--- src/rtl/uart_rx_pkt_ctrl.sv ---
// ---------------------------------------------------------------------------
// uart_rx_pkt_ctrl
//
// Packet controller behind the UART receiver. Hunts for SYNC_BYTE in the
// received byte stream, collects a length-prefixed payload into an internal
// buffer, checks an XOR checksum (XOR of LEN and every payload byte) and
// only then drains the payload downstream on a valid/ready stream.
// Frame: SYNC, LEN (1..MAX_LEN), LEN payload bytes, CSUM.
//
// Ports
//   i_clk        system clock
//   i_rst_n      asynchronous active-low reset
//   i_rx_data    received byte, valid when i_rx_done=1
//   i_rx_done    1-cycle pulse per received byte
//   o_pkt_data   payload byte, valid when o_pkt_valid=1
//   o_pkt_valid  payload byte available
//   i_pkt_ready  downstream accepts the byte (handshake = valid & ready)
//   o_pkt_last   final payload byte, qualified by o_pkt_valid
//   o_pkt_ok     1-cycle pulse: checksum good, drain starts
//   o_pkt_err    1-cycle pulse: error, code on o_err_code
//   o_err_code   0=checksum 1=length 2=overrun 3=timeout; holds until next error
//   o_busy       controller is not idle
//
// Build option
//   RX_PKT_TIMEOUT_EN  when defined, an inter-byte timeout of TIMEOUT_CYC
//                      cycles aborts a partial frame with error code 3.
//                      When undefined a partial frame waits indefinitely.
// ---------------------------------------------------------------------------
module uart_rx_pkt_ctrl #(
    parameter int unsigned       D_BITS      = 8,
    parameter int unsigned       MAX_LEN     = 16,
    parameter logic [D_BITS-1:0] SYNC_BYTE   = 8'hA5,
    parameter int unsigned       TIMEOUT_CYC = 5000
) (
    input  logic              i_clk,
    input  logic              i_rst_n,
    input  logic [D_BITS-1:0] i_rx_data,
    input  logic              i_rx_done,
    output logic [D_BITS-1:0] o_pkt_data,
    output logic              o_pkt_valid,
    input  logic              i_pkt_ready,
    output logic              o_pkt_last,
    output logic              o_pkt_ok,
    output logic              o_pkt_err,
    output logic [1:0]        o_err_code,
    output logic              o_busy
);

    localparam int unsigned CW = $clog2(MAX_LEN + 1);
    localparam int unsigned AW = (MAX_LEN > 1) ? $clog2(MAX_LEN) : 1;

    if (MAX_LEN < 1 || MAX_LEN >= (1 << D_BITS) || TIMEOUT_CYC < 2) begin : g_param_check
        $error("uart_rx_pkt_ctrl: MAX_LEN must be 1..2**D_BITS-1 and TIMEOUT_CYC >= 2");
    end

    typedef enum logic [2:0] {
        S_IDLE,
        S_LEN,
        S_PAYLOAD,
        S_CSUM,
        S_DRAIN
    } state_t;

    state_t            state;
    logic [CW-1:0]     len;
    logic [CW-1:0]     idx;
    logic [CW-1:0]     rd;
    logic [CW-1:0]     rd_next;
    logic [D_BITS-1:0] csum;
    logic [D_BITS-1:0] mem [MAX_LEN];

    logic [D_BITS-1:0] pkt_data;
    logic              pkt_valid;
    logic              pkt_last;
    logic              pkt_ok;
    logic              pkt_err;
    logic [1:0]        err_code;

    logic              len_bad;
    logic              expired;

    assign len_bad = (i_rx_data == '0) || (i_rx_data > D_BITS'(MAX_LEN));
    assign rd_next = rd + CW'(1);

`ifdef RX_PKT_TIMEOUT_EN
    localparam int unsigned TW = $clog2(TIMEOUT_CYC);

    logic [TW-1:0] tcnt;
    logic          active;

    // Counts idle cycles since the last accepted byte while a frame is open.
    // A byte in the expiry cycle suppresses the timeout.
    assign active  = (state == S_LEN) || (state == S_PAYLOAD) || (state == S_CSUM);
    assign expired = active && !i_rx_done && (tcnt == TW'(TIMEOUT_CYC - 1));

    always_ff @(posedge i_clk or negedge i_rst_n) begin
        if (!i_rst_n) begin
            tcnt <= '0;
        end else if (!active || i_rx_done || expired) begin
            tcnt <= '0;
        end else if (tcnt != '1) begin
            tcnt <= tcnt + TW'(1);
        end
    end
`else
    assign expired = 1'b0;
`endif

    // Payload buffer: no reset, contents only meaningful after a full frame.
    always_ff @(posedge i_clk) begin
        if (state == S_PAYLOAD && i_rx_done) begin
            mem[idx[AW-1:0]] <= i_rx_data;
        end
    end

    always_ff @(posedge i_clk or negedge i_rst_n) begin
        if (!i_rst_n) begin
            state     <= S_IDLE;
            len       <= '0;
            idx       <= '0;
            rd        <= '0;
            csum      <= '0;
            pkt_data  <= '0;
            pkt_valid <= 1'b0;
            pkt_last  <= 1'b0;
            pkt_ok    <= 1'b0;
            pkt_err   <= 1'b0;
            err_code  <= '0;
        end else begin
            pkt_ok  <= 1'b0;
            pkt_err <= 1'b0;
            unique case (state)
                S_IDLE: begin
                    if (i_rx_done && i_rx_data == SYNC_BYTE) begin
                        state <= S_LEN;
                    end
                end
                S_LEN: begin
                    if (i_rx_done) begin
                        if (len_bad) begin
                            pkt_err  <= 1'b1;
                            err_code <= 2'd1;
                            state    <= S_IDLE;
                        end else begin
                            len   <= CW'(i_rx_data);
                            csum  <= i_rx_data;
                            idx   <= '0;
                            state <= S_PAYLOAD;
                        end
                    end else if (expired) begin
                        pkt_err  <= 1'b1;
                        err_code <= 2'd3;
                        state    <= S_IDLE;
                    end
                end
                S_PAYLOAD: begin
                    if (i_rx_done) begin
                        csum <= csum ^ i_rx_data;
                        idx  <= idx + CW'(1);
                        if (idx == len - CW'(1)) begin
                            state <= S_CSUM;
                        end
                    end else if (expired) begin
                        pkt_err  <= 1'b1;
                        err_code <= 2'd3;
                        state    <= S_IDLE;
                    end
                end
                S_CSUM: begin
                    if (i_rx_done) begin
                        if (i_rx_data == csum) begin
                            // First byte is presented together with the ok pulse.
                            pkt_ok    <= 1'b1;
                            pkt_valid <= 1'b1;
                            pkt_data  <= mem[AW'(0)];
                            pkt_last  <= (len == CW'(1));
                            rd        <= '0;
                            state     <= S_DRAIN;
                        end else begin
                            pkt_err  <= 1'b1;
                            err_code <= 2'd0;
                            state    <= S_IDLE;
                        end
                    end else if (expired) begin
                        pkt_err  <= 1'b1;
                        err_code <= 2'd3;
                        state    <= S_IDLE;
                    end
                end
                S_DRAIN: begin
                    // Bytes arriving during the drain are dropped and flagged;
                    // the drain itself proceeds independently.
                    if (i_rx_done) begin
                        pkt_err  <= 1'b1;
                        err_code <= 2'd2;
                    end
                    if (i_pkt_ready) begin
                        if (pkt_last) begin
                            pkt_valid <= 1'b0;
                            pkt_last  <= 1'b0;
                            state     <= S_IDLE;
                        end else begin
                            rd       <= rd_next;
                            pkt_data <= mem[rd_next[AW-1:0]];
                            pkt_last <= (rd_next == len - CW'(1));
                        end
                    end
                end
                default: state <= S_IDLE;
            endcase
        end
    end

    assign o_pkt_data  = pkt_data;
    assign o_pkt_valid = pkt_valid;
    assign o_pkt_last  = pkt_last;
    assign o_pkt_ok    = pkt_ok;
    assign o_pkt_err   = pkt_err;
    assign o_err_code  = err_code;
    assign o_busy      = (state != S_IDLE);

endmodule

--- config.mk ---
export PLATFORM = ihp-sg13g2
export DESIGN_NAME = uart_rx_pkt_ctrl
export DESIGN_NICKNAME = d
export VERILOG_FILES = /design/src/rtl/uart_rx_pkt_ctrl.sv
export SDC_FILE = /design/constraint.sdc
export NUM_CORES = 1
export LEC_CHECK = 0
export ABC_AREA = 1
export BUFFER_PORTS_ARGS = -buffer_cell sg13g2_buf_2
export CORE_MARGIN = 20
export CORE_UTILIZATION = 44
export DETAILED_ROUTE_END_ITERATION = 8
export GPL_ROUTABILITY_DRIVEN = 0
export PLACE_DENSITY = 0.62
export SETUP_SLACK_MARGIN = 0.05
export SLEW_MARGIN = 20
export SYNTH_ARGS = -nofsm -noshare
export SYNTH_HDL_FRONTEND = slang
export SYNTH_SLANG_ARGS = --single-unit
--- constraint.sdc ---
create_clock -name i_clk -period 2.72 [get_ports i_clk]
set_clock_uncertainty 0.15 [all_clocks]
set_input_delay 0.136 -clock i_clk [delete_from_list [all_inputs] [get_ports i_clk]]
set_output_delay 0.136 -clock i_clk [all_outputs]
set_load 0.01 [all_outputs]
==> results of run 1 <==
## cells by family (layout without fill, tap and decap cells)
group                     Yosys count  after routing  synth area share, %
and+or+nand+nor                   427            427                 22.4
AOI/OAI and AO/OA                 231            231                 14.3
DFF                               168            168                 54.7
buffers and inverters             113            236                 6.20
xor gates and xnor gates           23             23                 2.22
other                               1            128               0.0482
muxes                               1              1                0.121
## repair_timing
| action | 4_1_cts | 5_1_grt |
|---|---|---|
| hold buffers | 13 | 0 |
| hold endpoints to repair | 37 | 0 |
| setup endpoints to repair | 0 | 0 |
## power groups by stage
stage               logic [mW]  clock network (mW)  registers [mW]
finish                    1.04                2.58            3.53
global route              1.16                2.72            3.54
CTS                       1.04                2.60            3.53
detailed placement        1.02                   0            3.56
global placement          1.01                   0            3.56
floorplan                0.716                   0            3.54
## stage by stage
step	util [%]	power, mW
floorplan	-	4.26
global placement	48.3	4.57
detailed placement	48.3	4.58
CTS	53.6	7.18
global route	53.6	7.42
finish	53.6	7.15
## cell type report
| class | instances | area [um2] | share of cell area [%] |
|---|---|---|---|
| clock buffer | 49 | 1500 | 8.37 |
| clock inverter | 8 | 43.5 | 0.242 |
| inverter | 58 | 327 | 1.82 |
| multi-input combinational | 682 | 5880 | 32.8 |
| sequential | 168 | 8230 | 45.8 |
| tie | 128 | 929 | 5.17 |
| timing repair buffer | 121 | 1050 | 5.83 |
## cells in the final DEF (no fill, tap or decap), types with 18 or more instances in the layout
cell type | Yosys | routed
nor2_1 | 47 | 47
inv_1 | 52 | 60
buf_1 | 17 | 80
a21oi_1 | 31 | 31
buf_8 | 2 | 33
o21ai_1 | 164 | 164
nand3_1 | 30 | 30
xnor2_1 | 18 | 18
dfrbpq_1 | 168 | 168
nand2_2 | 22 | 22
tiehi | 1 | 128
nand2_1 | 284 | 284
a22oi_1 | 36 | 36
buf_2 | 16 | 28
## state kept, by name, indices dropped and copies added, names as in the netlist
| name | count |
|---|---|
| csum | 8 |
| idx | 5 |
| len | 5 |
| mem | 128 |
| o_err_code | 2 |
| o_pkt_data | 8 |
| o_pkt_err | 1 |
| o_pkt_last | 1 |
| o_pkt_ok | 1 |
| o_pkt_valid | 1 |
| rd | 5 |
| state | 3 |
## critical path: stages, from the launching register on
cell and delay [ns]:
dfrbpq_1 0.27, nand2_2 0.11, buf_1 0.20, xnor2_1 0.28, buf_1 0.28, nand3_1 0.13
a21oi_1 0.25, nor2_1 0.09, nand2_1 0.05, nand2_1 0.04
## layer usage
layer	track usage, %	wire length [um]	up-vias	share of wire (%)
Metal5	0	40	-	0.13
Metal4	0.0431	965	3	3.1
Metal3	14.3	14800	153	48
Metal2	18.6	15000	3241	49
Metal1	-	-	3662	-
## how the worst max path moves through the flow
stage	slack (ns)	to
detailed placement	0.79	o_pkt_data[3]
floorplan	1.43	o_pkt_data[4]
CTS	0.79	o_pkt_data[3]
finish	0.74	o_pkt_data[0]
global placement	0.85	o_pkt_data[3]
global route	0.64	o_pkt_data[2]
==> results.sh, run 1 <==
export IMPL_nWellTaps=0
export IMPL_h_tree_depth=5
export IMPL_clkLatencyLatePin_ns=0.38
export IMPL_initial_core_util_pct=44.9
export IMPL_yosysTopAreaCellShare_pct=54.7
export IMPL_antenna_found_initial=0
export IMPL_synth_most_common_cell="nand2_1"
export IMPL_drc=0
export IMPL_ys_seq_area_share_pct=54.7
export IMPL_grt_usage_pct=8.11
export IMPL_synth_ff_type="dfrbpq_1"
export IMPL_grt_ovfl_total=0
export IMPL_drv_fanout=1
export IMPL_leakagePower_nw=1060
export IMPL_min_delay_path_depth=2
export IMPL_cts_resized=0
export IMPL_yosys_warnings=1
export IMPL_syn_avg_cell_area_um2=15.6
export IMPL_power_density_nw_per_um2=398
export IMPL_combPwrFrac_pct=14.5
export IMPL_clockBufferDepth=3
export IMPL_worst_slack_ns=0.744
export IMPL_synthesis_area_um2=15100
export IMPL_die_h_um=225
export IMPL_dp_cells=1144
export IMPL_rows=48
export IMPL_slew_violations=0
export IMPL_drive_gt1_share_pct=9.64
export IMPL_worstSetupPathType="flip-flop to flip-flop"
export IMPL_crit_path_start="rd[0]"
export IMPL_cts_tree="built"
export IMPL_hold_start="o_pkt_valid"
export IMPL_wl_per_cell_um=25.3
export IMPL_drtPass1Iterations=4
export IMPL_dp_hpwl_um=22700
export IMPL_cts_root_buf="buf_8"
export IMPL_grt_first_pass_wirelength_um=47300
export IMPL_viasPerCell=5.81
export IMPL_max_cap_viol_count=0
export IMPL_whs_endpoint="o_pkt_valid"
export IMPL_ant_nets=0
export IMPL_coreArea_um2=33500
export IMPL_pre_cts_ws_ns=0.794
export IMPL_r2r_cells=9
export IMPL_reg2reg_slack_ns=0.74
export IMPL_first_iter_violations=317
export IMPL_power_frac_clock_pct=36.1
export IMPL_yosysUniqueCellTypes=28
export IMPL_r2r_start="rd[0]"
export IMPL_holdWs_ns=0.136
export IMPL_hp_class="flip-flop to flip-flop"
export IMPL_synthToLayoutAreaGrowth_pct=19.3
export IMPL_fillers=1910
export IMPL_synthCells=964
export IMPL_cts_setup_buffers=0
export IMPL_critPathArrivalTime_ns=2.08
export IMPL_vias=7059
export IMPL_end_kind="flip-flop"
export IMPL_yosysTopAreaCell="dfrbpq_1"
export IMPL_fin_nets=1220
export IMPL_p_switching_mw=1.60
export IMPL_finalSetupViolCount=0
export IMPL_ir_drop_uv=10500
export IMPL_design_area_um2=18000
export IMPL_rsz0062_at_grt="no"
export IMPL_chipWidth_um=225
export IMPL_intPower_mw=5.55
export IMPL_numCtsBuffers=49
export IMPL_path_max_fanout=8
export IMPL_violations="fanout limit"
export IMPL_start_kind="flip-flop"
export IMPL_hold_violations=0
export IMPL_clk_pin_slew_ns=0.03
export IMPL_timing_rr_end="o_pkt_data[0]"
export IMPL_swShare_pct=22.3
export IMPL_wirelength_um=30800
export IMPL_grt_max_degree=17
export IMPL_tns_ns=0
export IMPL_seqPwrFrac_pct=49.4
export IMPL_maxSlewHeadroom_pct=78.7
export IMPL_finalNonFillerCells=1214
export IMPL_period_needed_ns=1.98
export IMPL_ys_top_cells_by_area="dfrbpq_1 (55%), nand2_1 (14%), o21ai_1 (9.9%)"
export IMPL_max_freq_ghz=0.506
export IMPL_tightest_slew_ns=0.535
export IMPL_cts_num_sinks=168
export IMPL_grt_pass1_vias=7090
export IMPL_dpl_cell_area_um2=16200
export IMPL_required_ns=2.82
export IMPL_pin_count=27
export IMPL_dieArea_um2=50600
export IMPL_status="finished, violations left"
export IMPL_antennaDiodeCount=0
export IMPL_timing_final_crit_share_pct=72.6
export IMPL_netlist_top_cells_count="nand2_1 (284), dfrbpq_1 (168), o21ai_1 (164), inv_1 (52), nor2_1 (47)"
export IMPL_port_buffers=26
export IMPL_synth_seq_cells=168
Power figures use the tool's default switching activity.
==> run 2, diff against run 1 <==
==> constraint.sdc (replaced) <==
create_clock -name i_clk -period 2.06 [get_ports i_clk]
set_clock_uncertainty 0.15 [all_clocks]
set_input_delay 0.103 -clock i_clk [delete_from_list [all_inputs] [get_ports i_clk]]
set_output_delay 0.103 -clock i_clk [all_outputs]
set_load 0.01 [all_outputs]
==> results.sh, run 2 (synthesized netlist as in run 1, its figures left out) <==
export IMPL_status="finished, violations left"
export IMPL_violations="fanout limit"
export IMPL_port_buffers=26
export IMPL_rows=48
export IMPL_slowest_delay_ns=0.27
export IMPL_vias=7082
export IMPL_largest_reg_flops=128
export IMPL_chipWidth_um=225
export IMPL_r2r_start="rd[0]"
export IMPL_tightest_slew_ns=0.447
export IMPL_ir_drop_uv=10800
export IMPL_hold_violations=0
export IMPL_timing_rr_end="o_pkt_data[7]"
export IMPL_wl_metal3_um=15000
export IMPL_grt_ovfl_total=0
export IMPL_pin_count=27
export IMPL_fillers=1938
export IMPL_clk_pin_slew_ns=0.03
export IMPL_maxSlewHeadroom_pct=82.2
export IMPL_finalSetupViolCount=0
export IMPL_tns_ns=0
export IMPL_end_kind="flip-flop"
export IMPL_first_iter_violations=355
export IMPL_crit_path_start="rd[0]"
export IMPL_antennaDiodeCount=0
export IMPL_path_max_fanout=8
export IMPL_cts_num_sinks=168
export IMPL_grt_first_pass_wirelength_um=48300
export IMPL_endpoint="o_pkt_data[7]"
export IMPL_design_area_um2=18100
export IMPL_dpl_cell_area_um2=16300
export IMPL_required_ns=2.18
export IMPL_metal4_length_um=910
export IMPL_drc=0
export IMPL_ant_nets=0
export IMPL_cts_setup_buffers=0
export IMPL_clkLatencyLatePin_ns=0.38
export IMPL_layout_commonest_cell="nand2_1"
export IMPL_worstSetupPathType="flip-flop to flip-flop"
export IMPL_critical_path_cell_count=14
export IMPL_reg2reg_slack_ns=0.23
export IMPL_initial_core_util_pct=44.9
export IMPL_cts_tree="built"
export IMPL_r2r_cells=14
export IMPL_grt_pass1_vias=7314
export IMPL_dieArea_um2=50600
export IMPL_cp_top_family="simple AND/OR/NAND/NOR gates"
export IMPL_h_tree_depth=5
export IMPL_crit_chain="inv_1 -> nor2_1 -> buf_2 -> buf_1 -> buf_1 -> nand2_1 -> nor2b_1 -> nand2_1 -> nand2_1 -> nand2_1 -> nand2_1 -> nor2_1 -> nand2_1 -> nand2_1"
export IMPL_critPathMostFrequentCell="nand2_1"
export IMPL_hp_class="flip-flop to flip-flop"
export IMPL_fin_nets=1231
export IMPL_critPathSlowestCell="dfrbpq_1"
export IMPL_leakagePower_nw=1050
export IMPL_period_needed_ns=1.83
export IMPL_drv_fanout=1
export IMPL_max_freq_ghz=0.547
export IMPL_wirelength_um=31100
export IMPL_clockBufferDepth=3
export IMPL_metal2Wirelength_um=15200
export IMPL_start_kind="flip-flop"
export IMPL_slew_violations=0
export IMPL_timing_final_crit_share_pct=88.7
export IMPL_numCtsBuffers=49
export IMPL_final_cell_mix="nand2_1 (284), dfrbpq_1 (168), o21ai_1 (164)"
export IMPL_grt_max_degree=17
export IMPL_power_density_nw_per_um2=525
export IMPL_grt_usage_pct=8.28
export IMPL_die_h_um=225
export IMPL_path_buf_inv=4
export IMPL_coreArea_um2=33500
export IMPL_max_cap_viol_count=0
export IMPL_cts_resized=0
export IMPL_ctsHoldBuffers=14
export IMPL_nWellTaps=0
export IMPL_synthToLayoutAreaGrowth_pct=19.9
export IMPL_cts_root_buf="buf_8"
export IMPL_dp_hpwl_um=23400
export IMPL_wl_per_cell_um=25.4
export IMPL_drtPass1Iterations=5
export IMPL_critPathArrivalTime_ns=1.95
export IMPL_antenna_found_initial=0
export IMPL_drive_gt1_share_pct=9.71
export IMPL_rsz0062_at_grt="no"
export IMPL_viasPerCell=5.78
run 2: per-layer routing:
metal   up-vias  GRT usage, %  share of wire, %
Metal1     3696             -                 -
Metal2     3249          19.1                49
Metal3      132          14.5                48
Metal4        5             0               2.9
Metal5        -             0              0.19
run 2: cell type report:
type / count / area [um2] / area share [%]
Inverter: 58 / 327 / 1.81
Clock inverter: 8 / 43.5 / 0.241
Clock buffer: 49 / 1500 / 8.33
Timing Repair Buffer: 132 / 1140 / 6.31
Sequential cell: 168 / 8230 / 45.6
Multi-Input combinational cell: 682 / 5880 / 32.6
Tie cell: 128 / 929 / 5.14
run 2: worst min path at each step:
stage                             from         end  slack, ns  cells after the start
final                        mem[2][0]   mem[2][0]       0.14                      2
after global routing      i_rx_data[2]  mem[15][2]        0.1                      4
after CTS                    mem[2][0]   mem[2][0]       0.14                      2
after detailed placement     mem[0][7]   mem[0][7]       0.13                      2
after global placement       mem[7][0]   mem[7][0]       0.13                      2
after floorplan                i_rst_n     csum[0]       0.05                      0
run 2: per-stage QoR:
stage | power (mW) | util [%] | cells | setup WS (ns) | hold slack (ns)
2_1_floorplan | 5.63 | - | 1091 | 0.769 | 0.0500
3_3_place_gp | 6.07 | 48.6 | 1154 | 0.315 | 0.127
3_5_place_dp | 6.07 | 48.6 | 1154 | 0.282 | 0.131
4_1_cts | 9.49 | 53.9 | 1225 | 0.267 | 0.139
5_1_grt | 9.83 | 53.9 | 1225 | 0.104 | 0.0959
6_report | 9.48 | 53.9 | 1225 | 0.233 | 0.136
run 2: power breakdown:
group / internal, mW / switching (mW) / total [mW]
logic: 0.454 / 0.953 / 1.41
clock network: 2.32 / 1.10 / 3.42
registers: 4.59 / 0.0675 / 4.66
total: 7.36 / 2.12 / 9.48
run 2: worst min-delay path, cell delays in order, from the launching register on:
cell	delay (ns)
dfrbpq_1	0.17
nand2_1	0.04
o21ai_1	0.04
==> run 3, diff against run 2 <==
==> constraint.sdc (replaced) <==
create_clock -name i_clk -period 2.3 [get_ports i_clk]
set_clock_uncertainty 0.15 [all_clocks]
set_input_delay 0.115 -clock i_clk [delete_from_list [all_inputs] [get_ports i_clk]]
set_output_delay 0.115 -clock i_clk [all_outputs]
set_load 0.01 [all_outputs]
==> results.sh, run 3 (synthesized netlist as in run 1, its figures left out) <==
export IMPL_grt_max_degree=17
export IMPL_fillers=1897
export IMPL_grt_usage_pct=8.04
export IMPL_ir_drop_uv=10700
export IMPL_dp_hpwl_um=22500
export IMPL_r2r_start="rd[0]"
export IMPL_maxSlewHeadroom_pct=84.7
export IMPL_fin_nets=1229
export IMPL_hp_class="flip-flop to flip-flop"
export IMPL_critPathArrivalTime_ns=1.91
export IMPL_first_iter_violations=294
export IMPL_power_density_nw_per_um2=471
export IMPL_tightest_slew_ns=0.384
export IMPL_antenna_found_initial=0
export IMPL_vias=7004
export IMPL_nWellTaps=0
export IMPL_die_h_um=225
export IMPL_p_switching_mw=1.91
export IMPL_numCtsBuffers=49
export IMPL_drc=0
export IMPL_timing_final_crit_share_pct=78.3
export IMPL_whs_endpoint="mem[0][5]"
export IMPL_rsz0062_at_grt="no"
export IMPL_initial_core_util_pct=44.9
export IMPL_hold_start="mem[0][5]"
export IMPL_min_delay_path_depth=2
export IMPL_seqCellArea_um2=8230
export IMPL_cts_setup_buffers=0
export IMPL_drv_fanout=1
export IMPL_clk_pin_slew_ns=0.03
export IMPL_layout_commonest_cell="nand2_1"
export IMPL_port_buffers=26
export IMPL_p_total_mw=8.50
export IMPL_chipWidth_um=225
export IMPL_ant_nets=0
export IMPL_final_cell_mix="nand2_1 (284), dfrbpq_1 (168), o21ai_1 (164)"
export IMPL_tns_ns=0
export IMPL_swShare_pct=22.5
export IMPL_dieArea_um2=50600
export IMPL_path_max_fanout=8
export IMPL_holdWs_ns=0.135
export IMPL_reg2reg_slack_ns=0.50
export IMPL_hold_violations=0
export IMPL_grt_first_pass_wirelength_um=47400
export IMPL_clkLatencyLatePin_ns=0.38
export IMPL_worstSetupPathType="flip-flop to flip-flop"
export IMPL_pin_count=27
export IMPL_synthToLayoutAreaGrowth_pct=19.9
export IMPL_antennaDiodeCount=0
export IMPL_metal2_usage_pct=18.7
export IMPL_cts_resized=0
export IMPL_grt_busiest_layer="Metal2"
export IMPL_largest_reg_flops=128
export IMPL_leakagePower_nw=1060
export IMPL_period_needed_ns=1.80
export IMPL_wirelength_um=30200
export IMPL_cts_root_buf="buf_8"
export IMPL_r2r_cells=8
export IMPL_violations="fanout limit"
export IMPL_rows=48
export IMPL_end_kind="flip-flop"
export IMPL_seqPwrFrac_pct=49.1
export IMPL_use_metal3_pct=13.9
export IMPL_cts_tree="built"
export IMPL_max_freq_ghz=0.555
export IMPL_drive_gt1_share_pct=9.73
export IMPL_wl_per_cell_um=24.7
export IMPL_max_cap_viol_count=0
export IMPL_h_tree_depth=5
export IMPL_status="finished, violations left"
export IMPL_power_frac_clock_pct=35.9
export IMPL_cts_num_sinks=168
export IMPL_intPower_mw=6.59
export IMPL_grt_ovfl_total=0
export IMPL_clockBufferDepth=3
export IMPL_timing_rr_end="o_pkt_data[3]"
export IMPL_grt_pass1_vias=7331
export IMPL_drtPass1Iterations=4
export IMPL_finalSetupViolCount=0
export IMPL_combPwrFrac_pct=15.0
export IMPL_start_kind="flip-flop"
export IMPL_viasPerCell=5.73
export IMPL_required_ns=2.41
export IMPL_slew_violations=0
export IMPL_use_metal4_pct=0
export IMPL_coreArea_um2=33500
export IMPL_multiInputGateArea_um2=5880
==> run 3: cell count changes in the layout (fill, tap and decap cells not counted), sizes merged <==
cell  change
buf       -2
==> run 3: worst max-delay path, stage by stage (launching register included) <==
cell      delay [ns]
dfrbpq_1        0.27
nand2_2         0.19
xnor2_1         0.24
buf_1           0.27
nand3_1         0.17
a21oi_1         0.22
nor2_1          0.08
nand2_1         0.05
nand2_1         0.04
==> run 3: worst max path at each step <==
stage               startpoint       endpoint  cells after the start
detailed placement       rd[0]  o_pkt_data[0]                      8
CTS                      rd[0]  o_pkt_data[0]                      8
global route             rd[0]  o_pkt_data[3]                      8
finish                   rd[0]  o_pkt_data[3]                      8
floorplan                rd[0]  o_pkt_data[4]                     10
global placement         rd[0]  o_pkt_data[3]                      8
==> run 3: stage by stage <==
stage | instance area, um2 | utilization [%] | cells | setup slack, ns
finish | 18000 | 53.8 | 1223 | 0.499
global route | 18000 | 53.8 | 1223 | 0.358
CTS | 18000 | 53.8 | 1223 | 0.518
detailed placement | 16300 | 48.5 | 1152 | 0.534
global placement | 16300 | 48.5 | 1152 | 0.547
floorplan | 16000 | - | 1091 | 1.01
==> run 3: what timing repair did <==
| item | in CTS | in global routing |
|---|---|---|
| hold buffers | 14 | 0 |
| hold endpoints to repair | 50 | 0 |
| endpoints found under the setup margin | 0 | 0 |
==> run 3: power by group through the flow <==
| stage | logic [mW] | clock network, mW | registers, mW |
|---|---|---|---|
| 2_1_floorplan | 0.847 | 0 | 4.19 |
| 3_3_place_gp | 1.25 | 0 | 4.20 |
| 3_5_place_dp | 1.25 | 0 | 4.20 |
| 4_1_cts | 1.27 | 3.08 | 4.17 |
| 5_1_grt | 1.42 | 3.21 | 4.18 |
| 6_report | 1.27 | 3.05 | 4.17 |
==> run 3: layout make-up <==
class | instances | share of cell area [%]
clock buffers | 49 | 8.33
clock inverters | 8 | 0.241
inverters | 58 | 1.81
multi-input cells | 682 | 32.6
flip-flops and latches | 168 | 45.6
tie cells | 128 | 5.15
repair buffers | 130 | 6.26
==> run 3: layer usage <==
layer | wire, um | vias up | part of all wire, %
Metal1 | - | 3683 | -
Metal2 | 15300 | 3218 | 51
Metal3 | 14300 | 103 | 47
Metal4 | 586 | 0 | 1.9
Metal5 | 0 | - | 0
